**src/rtl/hazard_ctrl_pkg.sv**
```systemverilog
// Shared encodings for the ID/EX hazard controller.
// RegDst/PCSrc codes, FSM states and instruction field ranges.
package hazard_ctrl_pkg;

  localparam logic [1:0] RD_RT    = 2'd0;
  localparam logic [1:0] RD_RD    = 2'd1;
  localparam logic [1:0] RD_RA    = 2'd2;
  localparam logic [1:0] PCSRC_JR = 2'd2;

  localparam int RS_HI = 25;
  localparam int RS_LO = 21;
  localparam int RT_HI = 20;
  localparam int RT_LO = 16;
  localparam int RD_HI = 15;
  localparam int RD_LO = 11;

  localparam logic [4:0] REG_ZERO = 5'd0;
  localparam logic [4:0] REG_RA   = 5'd31;

  typedef enum logic {
    ST_RUN,
    ST_JR_WAIT
  } state_t;

  // Destination register written by the EX instruction.
  function automatic logic [4:0] dst_sel(
    input logic [1:0]  regdst,
    input logic [31:0] ir
  );
    logic [4:0] d;
    d = REG_ZERO;
    case (regdst)
      RD_RT:   d = ir[RT_HI:RT_LO];
      RD_RD:   d = ir[RD_HI:RD_LO];
      RD_RA:   d = REG_RA;
      default: d = REG_ZERO;
    endcase
    return d;
  endfunction

endpackage

```
**src/rtl/hazard_ctrl_if.sv**
```systemverilog
// Pipeline-side bundle seen by the hazard controller.
// master = datapath, slave = hazard_ctrl.
interface hazard_ctrl_if;
  logic [31:0] IR_IF_ID;
  logic [1:0]  PCSrc_ID;
  logic [31:0] IR_ID_EX;
  logic [1:0]  RegDst_ID_EX;
  logic        RegWrite_ID_EX;
  logic        MemRead_ID_EX;
  logic        Branch_taken_EX;
  logic        PC_Write;
  logic        IF_ID_Write;
  logic        IF_ID_Flush;
  logic        ID_EX_Flush;

  modport master (
    output IR_IF_ID, PCSrc_ID, IR_ID_EX,
    output RegDst_ID_EX, RegWrite_ID_EX,
    output MemRead_ID_EX, Branch_taken_EX,
    input  PC_Write, IF_ID_Write,
    input  IF_ID_Flush, ID_EX_Flush
  );

  modport slave (
    input  IR_IF_ID, PCSrc_ID, IR_ID_EX,
    input  RegDst_ID_EX, RegWrite_ID_EX,
    input  MemRead_ID_EX, Branch_taken_EX,
    output PC_Write, IF_ID_Write,
    output IF_ID_Flush, ID_EX_Flush
  );
endinterface

```
**src/rtl/hazard_ctrl_sat_counter.sv**
```systemverilog
// Saturating up-counter with synchronous clear.
// Sticks at all-ones instead of wrapping.
module sat_counter #(
  parameter int W = 32
) (
  input  logic         clk,
  input  logic         reset,
  input  logic         inc,
  output logic [W-1:0] cnt
);

  // count events, hold once all-ones
  always_ff @(posedge clk) begin
    if (reset)
      cnt <= '0;
    else if (inc && !(&cnt))
      cnt <= cnt + 1'b1;
  end

endmodule

```
**src/rtl/hazard_ctrl.sv**
```systemverilog
// Stall/flush controller for the ID/EX register.
// Load-use, jr-operand and taken-branch handling.
module hazard_ctrl
  import hazard_ctrl_pkg::*;
#(
  parameter int CNT_W          = 32,
  parameter int JR_LOAD_STALLS = 2
) (
  input  logic             clk,
  input  logic             reset,
  hazard_ctrl_if.slave     hz,
  output logic [CNT_W-1:0] stall_cnt,
  output logic [CNT_W-1:0] flush_cnt
);

  localparam logic [1:0] JR_INIT =
    2'(JR_LOAD_STALLS - 1);

  state_t     state, state_n;
  logic [1:0] jr_cnt, jr_cnt_n;

  logic [4:0] rs_id, rt_id, dst_ex;
  logic       hit_rs, hit_rt;
  logic       lu, jh;

  logic pc_we, ifid_we, ifid_fl, idex_fl;

  logic unused_bits;
  assign unused_bits = ^{hz.IR_IF_ID[15:0],
                         hz.IR_ID_EX[31:21],
                         hz.IR_ID_EX[10:0]};

  assign rs_id  = hz.IR_IF_ID[RS_HI:RS_LO];
  assign rt_id  = hz.IR_IF_ID[RT_HI:RT_LO];
  assign dst_ex = dst_sel(hz.RegDst_ID_EX,
                          hz.IR_ID_EX);

  assign hit_rs = hz.RegWrite_ID_EX &&
                  dst_ex != REG_ZERO &&
                  dst_ex == rs_id;
  assign hit_rt = hz.RegWrite_ID_EX &&
                  dst_ex != REG_ZERO &&
                  dst_ex == rt_id;

  assign lu = hz.MemRead_ID_EX && (hit_rs || hit_rt);
  assign jh = hz.PCSrc_ID == PCSRC_JR && hit_rs;

  // FSM state and jr countdown register
  always_ff @(posedge clk) begin
    if (reset) begin
      state  <= ST_RUN;
      jr_cnt <= 2'd0;
    end else begin
      state  <= state_n;
      jr_cnt <= jr_cnt_n;
    end
  end

  // next state and stall/flush enables
  always_comb begin
    state_n  = state;
    jr_cnt_n = jr_cnt;
    pc_we    = 1'b1;
    ifid_we  = 1'b1;
    ifid_fl  = 1'b0;
    idex_fl  = 1'b0;
    if (reset) begin
      state_n  = ST_RUN;
      jr_cnt_n = 2'd0;
    end else if (hz.Branch_taken_EX) begin
      ifid_fl  = 1'b1;
      idex_fl  = 1'b1;
      state_n  = ST_RUN;
      jr_cnt_n = 2'd0;
    end else if (state == ST_JR_WAIT) begin
      pc_we   = 1'b0;
      ifid_we = 1'b0;
      idex_fl = 1'b1;
      if (jr_cnt == 2'd1) begin
        state_n  = ST_RUN;
        jr_cnt_n = 2'd0;
      end else begin
        jr_cnt_n = jr_cnt - 2'd1;
      end
    end else if (jh && hz.MemRead_ID_EX) begin
      pc_we   = 1'b0;
      ifid_we = 1'b0;
      idex_fl = 1'b1;
      if (JR_LOAD_STALLS > 1) begin
        state_n  = ST_JR_WAIT;
        jr_cnt_n = JR_INIT;
      end
    end else if (jh || lu) begin
      pc_we   = 1'b0;
      ifid_we = 1'b0;
      idex_fl = 1'b1;
    end
  end

  assign hz.PC_Write    = pc_we;
  assign hz.IF_ID_Write = ifid_we;
  assign hz.IF_ID_Flush = ifid_fl;
  assign hz.ID_EX_Flush = idex_fl;

  sat_counter #(.W(CNT_W)) u_stall_cnt (
    .clk   (clk),
    .reset (reset),
    .inc   (!pc_we),
    .cnt   (stall_cnt)
  );

  sat_counter #(.W(CNT_W)) u_flush_cnt (
    .clk   (clk),
    .reset (reset),
    .inc   (hz.Branch_taken_EX),
    .cnt   (flush_cnt)
  );

endmodule
```
**src/flat_wrapper.sv**
```systemverilog
// flat-port wrapper written by rule: the top's interface ports become plain ports
module hazard_ctrl_flat import hazard_ctrl_pkg::*;
#(
  parameter int CNT_W          = 32,
  parameter int JR_LOAD_STALLS = 2
)
  (clk, reset, stall_cnt, flush_cnt, hz_IR_IF_ID, hz_PCSrc_ID, hz_IR_ID_EX, hz_RegDst_ID_EX, hz_RegWrite_ID_EX, hz_MemRead_ID_EX, hz_Branch_taken_EX, hz_PC_Write, hz_IF_ID_Write, hz_IF_ID_Flush, hz_ID_EX_Flush);
  hazard_ctrl_if hz_i ();
  input  logic clk;
  input  logic reset;
  output logic [CNT_W-1:0] stall_cnt;
  output logic [CNT_W-1:0] flush_cnt;
  input wire logic [$bits(hz_i.IR_IF_ID)-1:0] hz_IR_IF_ID;
  input wire logic [$bits(hz_i.PCSrc_ID)-1:0] hz_PCSrc_ID;
  input wire logic [$bits(hz_i.IR_ID_EX)-1:0] hz_IR_ID_EX;
  input wire logic [$bits(hz_i.RegDst_ID_EX)-1:0] hz_RegDst_ID_EX;
  input wire logic [$bits(hz_i.RegWrite_ID_EX)-1:0] hz_RegWrite_ID_EX;
  input wire logic [$bits(hz_i.MemRead_ID_EX)-1:0] hz_MemRead_ID_EX;
  input wire logic [$bits(hz_i.Branch_taken_EX)-1:0] hz_Branch_taken_EX;
  output wire logic [$bits(hz_i.PC_Write)-1:0] hz_PC_Write;
  output wire logic [$bits(hz_i.IF_ID_Write)-1:0] hz_IF_ID_Write;
  output wire logic [$bits(hz_i.IF_ID_Flush)-1:0] hz_IF_ID_Flush;
  output wire logic [$bits(hz_i.ID_EX_Flush)-1:0] hz_ID_EX_Flush;
  assign hz_i.IR_IF_ID = hz_IR_IF_ID;
  assign hz_i.PCSrc_ID = hz_PCSrc_ID;
  assign hz_i.IR_ID_EX = hz_IR_ID_EX;
  assign hz_i.RegDst_ID_EX = hz_RegDst_ID_EX;
  assign hz_i.RegWrite_ID_EX = hz_RegWrite_ID_EX;
  assign hz_i.MemRead_ID_EX = hz_MemRead_ID_EX;
  assign hz_i.Branch_taken_EX = hz_Branch_taken_EX;
  assign hz_PC_Write = hz_i.PC_Write;
  assign hz_IF_ID_Write = hz_i.IF_ID_Write;
  assign hz_IF_ID_Flush = hz_i.IF_ID_Flush;
  assign hz_ID_EX_Flush = hz_i.ID_EX_Flush;
  hazard_ctrl #(.CNT_W(CNT_W), .JR_LOAD_STALLS(JR_LOAD_STALLS)) u_core (.clk(clk), .reset(reset), .hz(hz_i), .stall_cnt(stall_cnt), .flush_cnt(flush_cnt));
endmodule
```
**config.mk**
```make
export PLATFORM = asap7
export DESIGN_NAME = hazard_ctrl_flat
export DESIGN_NICKNAME = d
export VERILOG_FILES = /design/src/rtl/hazard_ctrl_pkg.sv /design/src/rtl/hazard_ctrl_if.sv /design/src/rtl/hazard_ctrl_sat_counter.sv /design/src/rtl/hazard_ctrl.sv /design/src/flat_wrapper.sv
export SDC_FILE = /design/constraint.sdc
export NUM_CORES = 1
export LEC_CHECK = 0
export BUFFER_PORTS_ARGS = -buffer_cell BUFx2_ASAP7_75t_R
export CELL_PAD_IN_SITES_DETAIL_PLACEMENT = 2
export CELL_PAD_IN_SITES_GLOBAL_PLACEMENT = 2
export CORE_MARGIN = 1
export CORE_UTILIZATION = 36
export CORNER = TC
export CTS_BUF_LIST = BUFx8_ASAP7_75t_R
export CTS_CLUSTER_SIZE = 14
export DETAILED_ROUTE_END_ITERATION = 8
export GPL_ROUTABILITY_DRIVEN = 0
export PLACE_DENSITY_LB_ADDON = 0.25
export SLEW_MARGIN = 20
export SYNTH_ARGS = -nofsm -noshare
export SYNTH_HDL_FRONTEND = slang
export SYNTH_HIERARCHICAL = 1
export SYNTH_MINIMUM_KEEP_SIZE = 0
export SYNTH_SLANG_ARGS = --single-unit
```
**constraint.sdc**
```tcl
# times in ps, capacitances in fF
create_clock -name clk -period 1230 [get_ports clk]
set_input_delay 184.5 -clock clk [delete_from_list [all_inputs] [get_ports clk]]
set_output_delay 184.5 -clock clk [all_outputs]
set_load 5 [all_outputs]
```
==> flow_metrics.env, run 1 <==
export IMPL_layout_setup_ws_ps=539
export IMPL_cts_sinks=67
export IMPL_top_layer="M5"
export IMPL_hpwlAfterDp_microns=1070
export IMPL_wl_microns=1440
export IMPL_reg2reg_depth=7
export IMPL_io_buffer_count=96
export IMPL_die_h_microns=14.8
export IMPL_setup_violations=0
export IMPL_fp_row_count=47
export IMPL_drt_first_pass_iters=3
export IMPL_io_pins=141
export IMPL_skew_ps=3.30
export IMPL_drive_gt1_frac=0.327
export IMPL_cts_tree="done"
export IMPL_crit_required_ps=1046
export IMPL_synth_distinct_cells=35
export IMPL_first_global_vias=4862
export IMPL_path_max_fanout=15
export IMPL_synth_top_cell_by_area="DFFHQNx1"
export IMPL_path_delay_family="compound AO/OA/AOI/OAI gates"
export IMPL_crit_type="in -> out"
export IMPL_critPathArrivalTime_ps=507
export IMPL_start_util=0.366
export IMPL_postRouteAntennaNets=0
export IMPL_area_growth_pct=15.5
export IMPL_wl_m4_microns=81
export IMPL_grt_overflow=0
export IMPL_cpPeakStageDelay_ps=48
export IMPL_worstSetupEndpointType="primary output"
export IMPL_period_share=0.562
export IMPL_grt_max_degree=30
export IMPL_antennaDiodeCount=0
export IMPL_remaining_drc_errors=0
export IMPL_final_common_cell="BUFx2"
export IMPL_die_area_sq_um=220
export IMPL_track_usage=0.0815
export IMPL_power_density_nw_per_um2=1860
export IMPL_final_max_slew_viol_count=0
export IMPL_min_period_ps=691
export IMPL_ctsLongestPathBuffers=2
export IMPL_clkTransAtPathRegs_ps=16
export IMPL_cts_resized_gates=0
export IMPL_clock_latency_ps=53
export IMPL_rsz0062_at_grt="no"
export IMPL_max_cap_violations=0
export IMPL_path_cells="BUFx2 -> INVx1 -> AND3x1 -> OA33x2 -> OA211x2 -> AO32x1 -> AO221x2 -> OA21x2 -> BUFx2"
export IMPL_grt_first_pass_wirelength_microns=2290
export IMPL_wl_m2_microns=589
export IMPL_yosysWarnings=35
export IMPL_max_slew_margin=0.409
export IMPL_worst_pin_slew_ps=189
export IMPL_run_status="completed"
export IMPL_ys_top_cells_by_area="DFFHQNx1 (33%), OR4x1 (7.4%), INVx1 (6.4%)"
export IMPL_final_setup_tns_ps=0
export IMPL_final_cell_mix="BUFx2 (96), INVx1 (89), DFFHQNx1 (67), OR4x1 (43), OR3x1 (35)"
export IMPL_synth_top_area_frac=0.330
export IMPL_p_leak_nw=60.5
export IMPL_hold_viol=0
export IMPL_vdd_ir_drop_max_v=0.000458
export IMPL_htree_levels=3
export IMPL_holdPathStages=1
export IMPL_fin_util=0.422
export IMPL_core_sq_um=162
export IMPL_synth_cells=485
export IMPL_nets=638
export IMPL_drt_iter0_drc=116
export IMPL_routedWlPerCell_microns=2.18
export IMPL_ys_seq_area_frac=0.330
export IMPL_cts_setup_buffers=0
export IMPL_fmax_mhz=1450
export IMPL_ys_seq_elements=67
export IMPL_path_depth=9
export IMPL_place_ws_ps=540
export IMPL_min_path_type="reg -> reg"
export IMPL_m3WireLength_microns=711
export IMPL_syn_avg_cell_area_sq_um=0.122
export IMPL_cp_num_buf_inv=3
export IMPL_cts_root_buf="BUFx8"
export IMPL_syn_num_nets=558
export IMPL_startpoint_type="primary input"
export IMPL_cts_hold_buf=0
export IMPL_netlist_area_sq_um=59.2
export IMPL_crit_slowest_cell="INVx1"
export IMPL_avgViaCountPerCell=7.12
export IMPL_crit_top_cell="BUFx2"
export IMPL_fp_dieW_microns=14.8
export IMPL_cts_made_buffers=9
export IMPL_vias=4722
## cells in the mapped netlist, drive strengths merged
master,number
OR2,11
OR3,37
INV,87
OAI21,19
AO32,3
NAND3,2
AOI211,7
OR4,43
OA222,1
NOR3,6
OA33,1
DFFHQN,67
OA21,10
BUF,27
AO222,1
NOR2,17
XNOR2,6
AND3,27
AND2,12
AOI221,4
AND4,7
AO21,19
AO31,6
OA211,24
OA31,2
OR5,12
NAND2,12
AO221,1
AOI21,14
## registers in the layout, summed over array words and instances (netlist names)
name / count
u_core/state: 1
u_core/u_flush_cnt/cnt: 32
u_core/u_stall_cnt/cnt: 32
u_core/jr_cnt: 2
## worst register-to-register path, stage by stage, from the launching register on
cell,delay [ps]
DFFHQNx1,63
INVx1,27
AO221x2,46
AND2x2,24
INVx1,16
AO31x2,75
OR3x1,47
AND3x1,26
## metrics by stage
| step | hold slack, ps | power [mW] | area, sq um | std cells |
|---|---|---|---|---|
| after detailed placement | 59.7 | 0.0791 | 66.4 | 648 |
| after floorplan | 56.5 | 0.0763 | 59.2 | 485 |
| after global placement | 59.4 | 0.0789 | 66.4 | 648 |
| after CTS | 60.0 | 0.128 | 68.3 | 663 |
| after global routing | 62.7 | 0.130 | 68.3 | 663 |
| final | 60.2 | 0.127 | 68.3 | 663 |
## per-layer routing
| layer | global-route usage | vias up |
|---|---|---|
| M6 | 0 | 0 |
| M5 | 0.0296 | 0 |
| M4 | 0.0222 | 66 |
| M2 | 0.175 | 2598 |
| M1 | - | 1883 |
| M3 | 0.169 | 175 |
| M7 | 0 | - |
## where the power goes
| part | leakage, nW | switching, mW | internal [mW] |
|---|---|---|---|
| sequential | 14.7 | 0.000209 | 0.0651 |
| combinational | 43.4 | 0.00666 | 0.00504 |
| clock | 2.40 | 0.0239 | 0.0259 |
| total | 60.5 | 0.0308 | 0.0960 |
## final cells by class
| type | count | area (sq um) |
|---|---|---|
| fill | 1068 | 93.4 |
| inverter | 87 | 3.83 |
| clock inverter | 6 | 0.321 |
| timing repair buffer | 96 | 7.00 |
| clock buffer | 9 | 1.57 |
| tap | 94 | 2.74 |
| sequential | 67 | 19.5 |
| multi-input combinational | 304 | 33.3 |
## worst paths after layout
kind | start | endpoint | slack (ps)
setup reg to reg | u_core/state | u_core/u_stall_cnt/cnt[7] | 893
setup / recovery | hz_RegDst_ID_EX[1] | hz_ID_EX_Flush | 539
hold / removal | u_core/u_flush_cnt/cnt[8] | u_core/u_flush_cnt/cnt[8] | 60
hold reg to reg | u_core/u_flush_cnt/cnt[8] | u_core/u_flush_cnt/cnt[8] | 60
## cells by family (layout without fill, tap and decap cells)
kind of cell / count (synthesis) / after routing / share of synthesized area
xor+xnor: 6 / 6 / 0.0168
simple gates: 186 / 186 / 0.306
compound gates: 112 / 112 / 0.240
buf+inv: 114 / 198 / 0.107
flops: 67 / 67 / 0.330
Power figures use the tool's default switching activity.
==> run 2, diff against run 1 <==
--- a/config.mk
+++ b/config.mk
@@ -9,7 +9,7 @@
 export CELL_PAD_IN_SITES_DETAIL_PLACEMENT = 2
 export CELL_PAD_IN_SITES_GLOBAL_PLACEMENT = 2
 export CORE_MARGIN = 1
-export CORE_UTILIZATION = 36
+export CORE_UTILIZATION = 30
 export CORNER = TC
 export CTS_BUF_LIST = BUFx8_ASAP7_75t_R
 export CTS_CLUSTER_SIZE = 14
==> constraint.sdc (replaced) <==
# times in ps, capacitances in fF
create_clock -name clk -period 600 [get_ports clk]
set_input_delay 90 -clock clk [delete_from_list [all_inputs] [get_ports clk]]
set_output_delay 90 -clock clk [all_outputs]
set_load 5 [all_outputs]
==> flow_metrics.env, run 2 (same netlist as run 1, synthesis figures left out) <==
export IMPL_critPathArrivalTime_ps=559
export IMPL_die_area_sq_um=257
export IMPL_remaining_drc_errors=0
export IMPL_finalPower_mw=0.274
export IMPL_area_growth_pct=16.5
export IMPL_cts_tree="done"
export IMPL_power_density_nw_per_um2=3980
export IMPL_path_delay_family="compound AO/OA/AOI/OAI gates"
export IMPL_first_global_vias=4956
export IMPL_run_status="completed"
export IMPL_drt_first_pass_iters=3
export IMPL_hpwlAfterDp_microns=1110
export IMPL_final_setup_tns_ps=0
export IMPL_path_max_fanout=29
export IMPL_rsz0062_at_grt="no"
export IMPL_placed_cell_area_sq_um=66.6
export IMPL_reg2reg_from="u_core/state"
export IMPL_worst_pin_slew_ps=183
export IMPL_rr_endpoint="u_core/u_stall_cnt/cnt[26]"
export IMPL_max_slew_margin=0.427
export IMPL_routedWlPerCell_microns=2.19
export IMPL_setup_violations=0
export IMPL_drive_gt1_frac=0.332
export IMPL_fp_dieW_microns=16.0
export IMPL_track_usage=0.0698
export IMPL_vias=4706
export IMPL_cts_root_buf="BUFx8"
export IMPL_place_ws_ps=36.0
export IMPL_die_h_microns=16.0
export IMPL_cts_resized_gates=0
export IMPL_p_leak_nw=61.0
export IMPL_final_common_cell="BUFx2"
export IMPL_fmax_mhz=1950
export IMPL_cts_setup_buffers=0
export IMPL_reg_top3="u_core/u_flush_cnt/cnt: 32 flops, u_core/u_stall_cnt/cnt: 32 flops, u_core/jr_cnt: 2 flops"
export IMPL_period_share=0.855
export IMPL_wl_m4_microns=68
export IMPL_cp_num_buf_inv=3
export IMPL_layout_setup_ws_ps=87.0
export IMPL_postRouteAntennaNets=0
export IMPL_path_depth=12
export IMPL_final_cells=672
export IMPL_cts_hold_buf=0
export IMPL_worstSetupEndpointType="register"
export IMPL_hold_viol=0
export IMPL_core_sq_um=193
export IMPL_dp_cells=656
export IMPL_fill_cells=1167
export IMPL_crit_required_ps=646
export IMPL_startpoint="hz_RegDst_ID_EX[1]"
export IMPL_grt_max_degree=30
export IMPL_ctsLongestPathBuffers=2
export IMPL_io_buffer_count=96
export IMPL_drt_iter0_drc=112
export IMPL_skew_ps=3.19
export IMPL_final_max_slew_viol_count=0
export IMPL_antennaDiodeCount=0
export IMPL_cts_made_buffers=9
export IMPL_io_pins=141
export IMPL_vdd_ir_drop_max_v=0.00113
export IMPL_wl_microns=1470
export IMPL_startpoint_type="primary input"
export IMPL_endpoint="u_core/u_stall_cnt/cnt[26]"
export IMPL_reg2reg_depth=7
export IMPL_fp_row_count=51
export IMPL_min_path_type="reg -> reg"
export IMPL_clkTransAtPathRegs_ps=15
export IMPL_wl_m2_microns=596
export IMPL_cpPeakStageDelay_ps=59
export IMPL_grt_first_pass_wirelength_microns=2390
export IMPL_m3WireLength_microns=750
export IMPL_hold_start="u_core/u_stall_cnt/cnt[8]"
export IMPL_start_util=0.307
export IMPL_grt_overflow=0
export IMPL_clock_latency_ps=54
export IMPL_avgViaCountPerCell=7.00
export IMPL_design_area_sq_um=68.9
export IMPL_crit_type="in -> reg"
export IMPL_htree_levels=3
export IMPL_min_period_ps=513
export IMPL_crit_slowest_cell="AO31x2"
export IMPL_crit_top_cell="INVx1"
export IMPL_nets=638
export IMPL_cts_sinks=67
export IMPL_reg2reg_setup_slack_ps=260
export IMPL_final_cell_mix="BUFx2 (96), INVx1 (87), DFFHQNx1 (67), OR4x1 (43), OR3x1 (35)"
export IMPL_max_cap_violations=0
export IMPL_path_cells="BUFx2 -> INVx1 -> AO21x1 -> AND3x1 -> OA222x2 -> AND4x1 -> AO221x2 -> AND2x2 -> INVx1 -> AO31x2 -> OR4x1 -> OA211x2"
run 2: cell count changes in the layout (fill, tap and decap cells not counted), sizes merged:
| cell | change |
|---|---|
| INV | -1 |
| BUF | +2 |
run 2: per-layer routing:
layer | GRT usage | share of wire | vias up
M7 | 0 | 0 | -
M6 | 0 | 0 | 0
M5 | 0.0213 | 0.039 | 0
M4 | 0.0221 | 0.046 | 69
M3 | 0.148 | 0.51 | 166
M2 | 0.146 | 0.40 | 2587
M1 | - | - | 1884
run 2: worst min-delay path by stage:
stage                                      to  cells after the start  slack, ps
floorplan           u_core/u_flush_cnt/cnt[8]                      1         56
global placement    u_core/u_flush_cnt/cnt[8]                      1         60
detailed placement  u_core/u_stall_cnt/cnt[8]                      1         60
CTS                 u_core/u_stall_cnt/cnt[8]                      1         60
global route        u_core/u_flush_cnt/cnt[8]                      1         63
finish              u_core/u_stall_cnt/cnt[8]                      1         60
run 2: area by class of cell:
type                       count  area [sq um]  share of cell area
inverter                      87          3.83              0.0557
multi-input combinational    304          33.3               0.483
sequential                    67          19.5               0.284
timing repair buffer          96          7.00               0.102
tap                          102          2.97              0.0432
clock inverter                 5         0.335             0.00487
clock buffer                  11          1.92              0.0279
run 2: report_power, final:
group / total, mW / internal, mW / switching (mW)
logic: 0.0240 / 0.0103 / 0.0137
registers: 0.134 / 0.133 / 0.000428
clock network: 0.116 / 0.0647 / 0.0517
total: 0.274 / 0.208 / 0.0658
run 2: worst register-to-register path: stages, from the launching register on:
cell	delay [ps]
DFFHQNx1	64
INVx1	27
AO221x2	46
AND2x2	24
INVx1	16
AO31x2	74
NOR2x1	44
OA211x2	40
run 2: through the flow:
step	hold WS, ps	utilization
finish	60.2	0.358
global route	62.9	0.358
CTS	60.3	0.358
detailed placement	60.0	0.346
global placement	59.6	0.346
floorplan	56.5	-
==> run 3, diff against run 2 <==
--- a/config.mk
+++ b/config.mk
@@ -8,6 +8,7 @@
 export BUFFER_PORTS_ARGS = -buffer_cell BUFx2_ASAP7_75t_R
 export CELL_PAD_IN_SITES_DETAIL_PLACEMENT = 2
 export CELL_PAD_IN_SITES_GLOBAL_PLACEMENT = 2
+export CORE_ASPECT_RATIO = 0.7
 export CORE_MARGIN = 1
 export CORE_UTILIZATION = 30
 export CORNER = TC
==> flow_metrics.env, run 3 (same netlist as run 1, synthesis figures left out) <==
export IMPL_drt_iter0_drc=110
export IMPL_power_density_nw_per_um2=3950
export IMPL_crit_top_cell="OA211x2"
export IMPL_ctsLongestPathBuffers=2
export IMPL_reg_top3="u_core/u_flush_cnt/cnt: 32 flops, u_core/u_stall_cnt/cnt: 32 flops, u_core/jr_cnt: 2 flops"
export IMPL_final_setup_tns_ps=0
export IMPL_die_h_microns=13.7
export IMPL_max_cap_violations=0
export IMPL_fp_row_count=43
export IMPL_final_cell_mix="BUFx2 (96), INVx1 (87), DFFHQNx1 (67), OR4x1 (43), OR3x1 (35)"
export IMPL_core_sq_um=194
export IMPL_cts_tree="done"
export IMPL_vdd_ir_drop_max_v=0.00144
export IMPL_crit_required_ps=640
export IMPL_htree_levels=3
export IMPL_setup_violations=0
export IMPL_cpPeakStageDelay_ps=77
export IMPL_io_buffer_count=96
export IMPL_path_max_fanout=29
export IMPL_final_cells=656
export IMPL_postRouteAntennaNets=0
export IMPL_min_path_type="reg -> reg"
export IMPL_die_area_sq_um=258
export IMPL_drive_gt1_frac=0.332
export IMPL_track_usage=0.0713
export IMPL_cp_num_buf_inv=3
export IMPL_drt_first_pass_iters=4
export IMPL_dp_cells=641
export IMPL_first_global_vias=4779
export IMPL_grt_overflow=0
export IMPL_period_share=0.843
export IMPL_cts_sinks=67
export IMPL_avgViaCountPerCell=7.34
export IMPL_final_common_cell="BUFx2"
export IMPL_fill_cells=1182
export IMPL_antennaDiodeCount=0
export IMPL_hpwlAfterDp_microns=1120
export IMPL_holdWs_ps=59.9
export IMPL_placed_cell_area_sq_um=66.3
export IMPL_remaining_drc_errors=0
export IMPL_p_sw_mw=0.0664
export IMPL_path_cells="BUFx2 -> INVx3 -> OA211x2 -> OR4x1 -> OA211x2 -> AO32x1 -> AO221x2 -> AND2x2 -> INVx1 -> AO31x2 -> OR3x1 -> AND3x1"
export IMPL_cts_hold_buf=0
export IMPL_p_comb_frac=0.089
export IMPL_cts_root_buf="BUFx8"
export IMPL_critPathArrivalTime_ps=546
export IMPL_start_util=0.304
export IMPL_worstSetupEndpointType="register"
export IMPL_intPower_mw=0.203
export IMPL_seqPwrFrac=0.495
export IMPL_run_status="completed"
export IMPL_nets=639
export IMPL_fmax_mhz=1980
export IMPL_cts_made_buffers=9
export IMPL_wl_microns=1490
export IMPL_design_area_sq_um=68.4
export IMPL_p_leak_nw=60.9
export IMPL_startpoint_type="primary input"
export IMPL_rsz0062_at_grt="no"
export IMPL_crit_type="in -> reg"
export IMPL_crit_slowest_cell="AO31x2"
export IMPL_skew_ps=3.40
export IMPL_place_ws_ps=38.7
export IMPL_hold_viol=0
export IMPL_max_slew_margin=0.415
export IMPL_worst_pin_slew_ps=187
export IMPL_cts_resized_gates=0
export IMPL_layout_setup_ws_ps=94.2
export IMPL_finalPower_mw=0.270
export IMPL_min_period_ps=506
export IMPL_clkPwrFrac=0.415
export IMPL_area_growth_pct=15.6
export IMPL_routedWlPerCell_microns=2.27
export IMPL_vias=4815
export IMPL_fin_util=0.352
export IMPL_grt_max_degree=30
export IMPL_clock_latency_ps=54
export IMPL_cts_setup_buffers=0
export IMPL_final_max_slew_viol_count=0
export IMPL_fp_dieW_microns=18.8
export IMPL_p_sw_frac=0.246
export IMPL_path_delay_family="compound AO/OA/AOI/OAI gates"
export IMPL_grt_first_pass_wirelength_microns=2380
export IMPL_io_pins=141
export IMPL_clkTransAtPathRegs_ps=16
[run 3: cell types whose count changed in the layout (fill, tap and decap cells not counted)]
cell and change:
INVx4 +1, INVx2 -1, BUFx3 +1, BUFx8 -1
[run 3: worst paths after layout]
path / from / endpoint / slack, ps / depth (start not counted)
max: hz_RegDst_ID_EX[0] / u_core/u_stall_cnt/cnt[7] / 94 / 12
min: u_core/u_stall_cnt/cnt[8] / u_core/u_stall_cnt/cnt[8] / 60 / 1
max reg2reg: u_core/state / u_core/u_stall_cnt/cnt[7] / 256 / 7
min reg2reg: u_core/u_stall_cnt/cnt[8] / u_core/u_stall_cnt/cnt[8] / 60 / 1
[run 3: cell type report]
cell class	count	area [sq um]	share of cell area
clock buffer	10	1.75	0.0256
clock inverter	5	0.365	0.00533
inverter	87	3.83	0.0561
multi-input combinational	304	33.3	0.487
sequential	67	19.5	0.286
tap	86	2.51	0.0367
timing repair buffer	97	7.09	0.104
[run 3: worst reg2reg max path, stage delays in order (launching register included)]
cell	delay, ps
DFFHQNx1	65
INVx1	27
AO221x2	47
AND2x2	26
INVx1	18
AO31x2	77
OR3x1	46
AND3x1	27
[run 3: power groups by stage]
stage	logic [mW]	registers, mW	clock network [mW]
after global routing	0.0254	0.133	0.119
final	0.0241	0.134	0.112
after CTS	0.0244	0.134	0.114
after detailed placement	0.0243	0.138	0
after global placement	0.0240	0.138	0
after floorplan	0.0185	0.138	0
[run 3: routing by layer]
layer	GRT usage	vias up	routed length, microns
M7	0	-	0
M6	0	0	0
M5	0.0173	0	39
M4	0.0265	55	94
M3	0.128	198	653
M2	0.178	2676	705
M1	-	1886	-
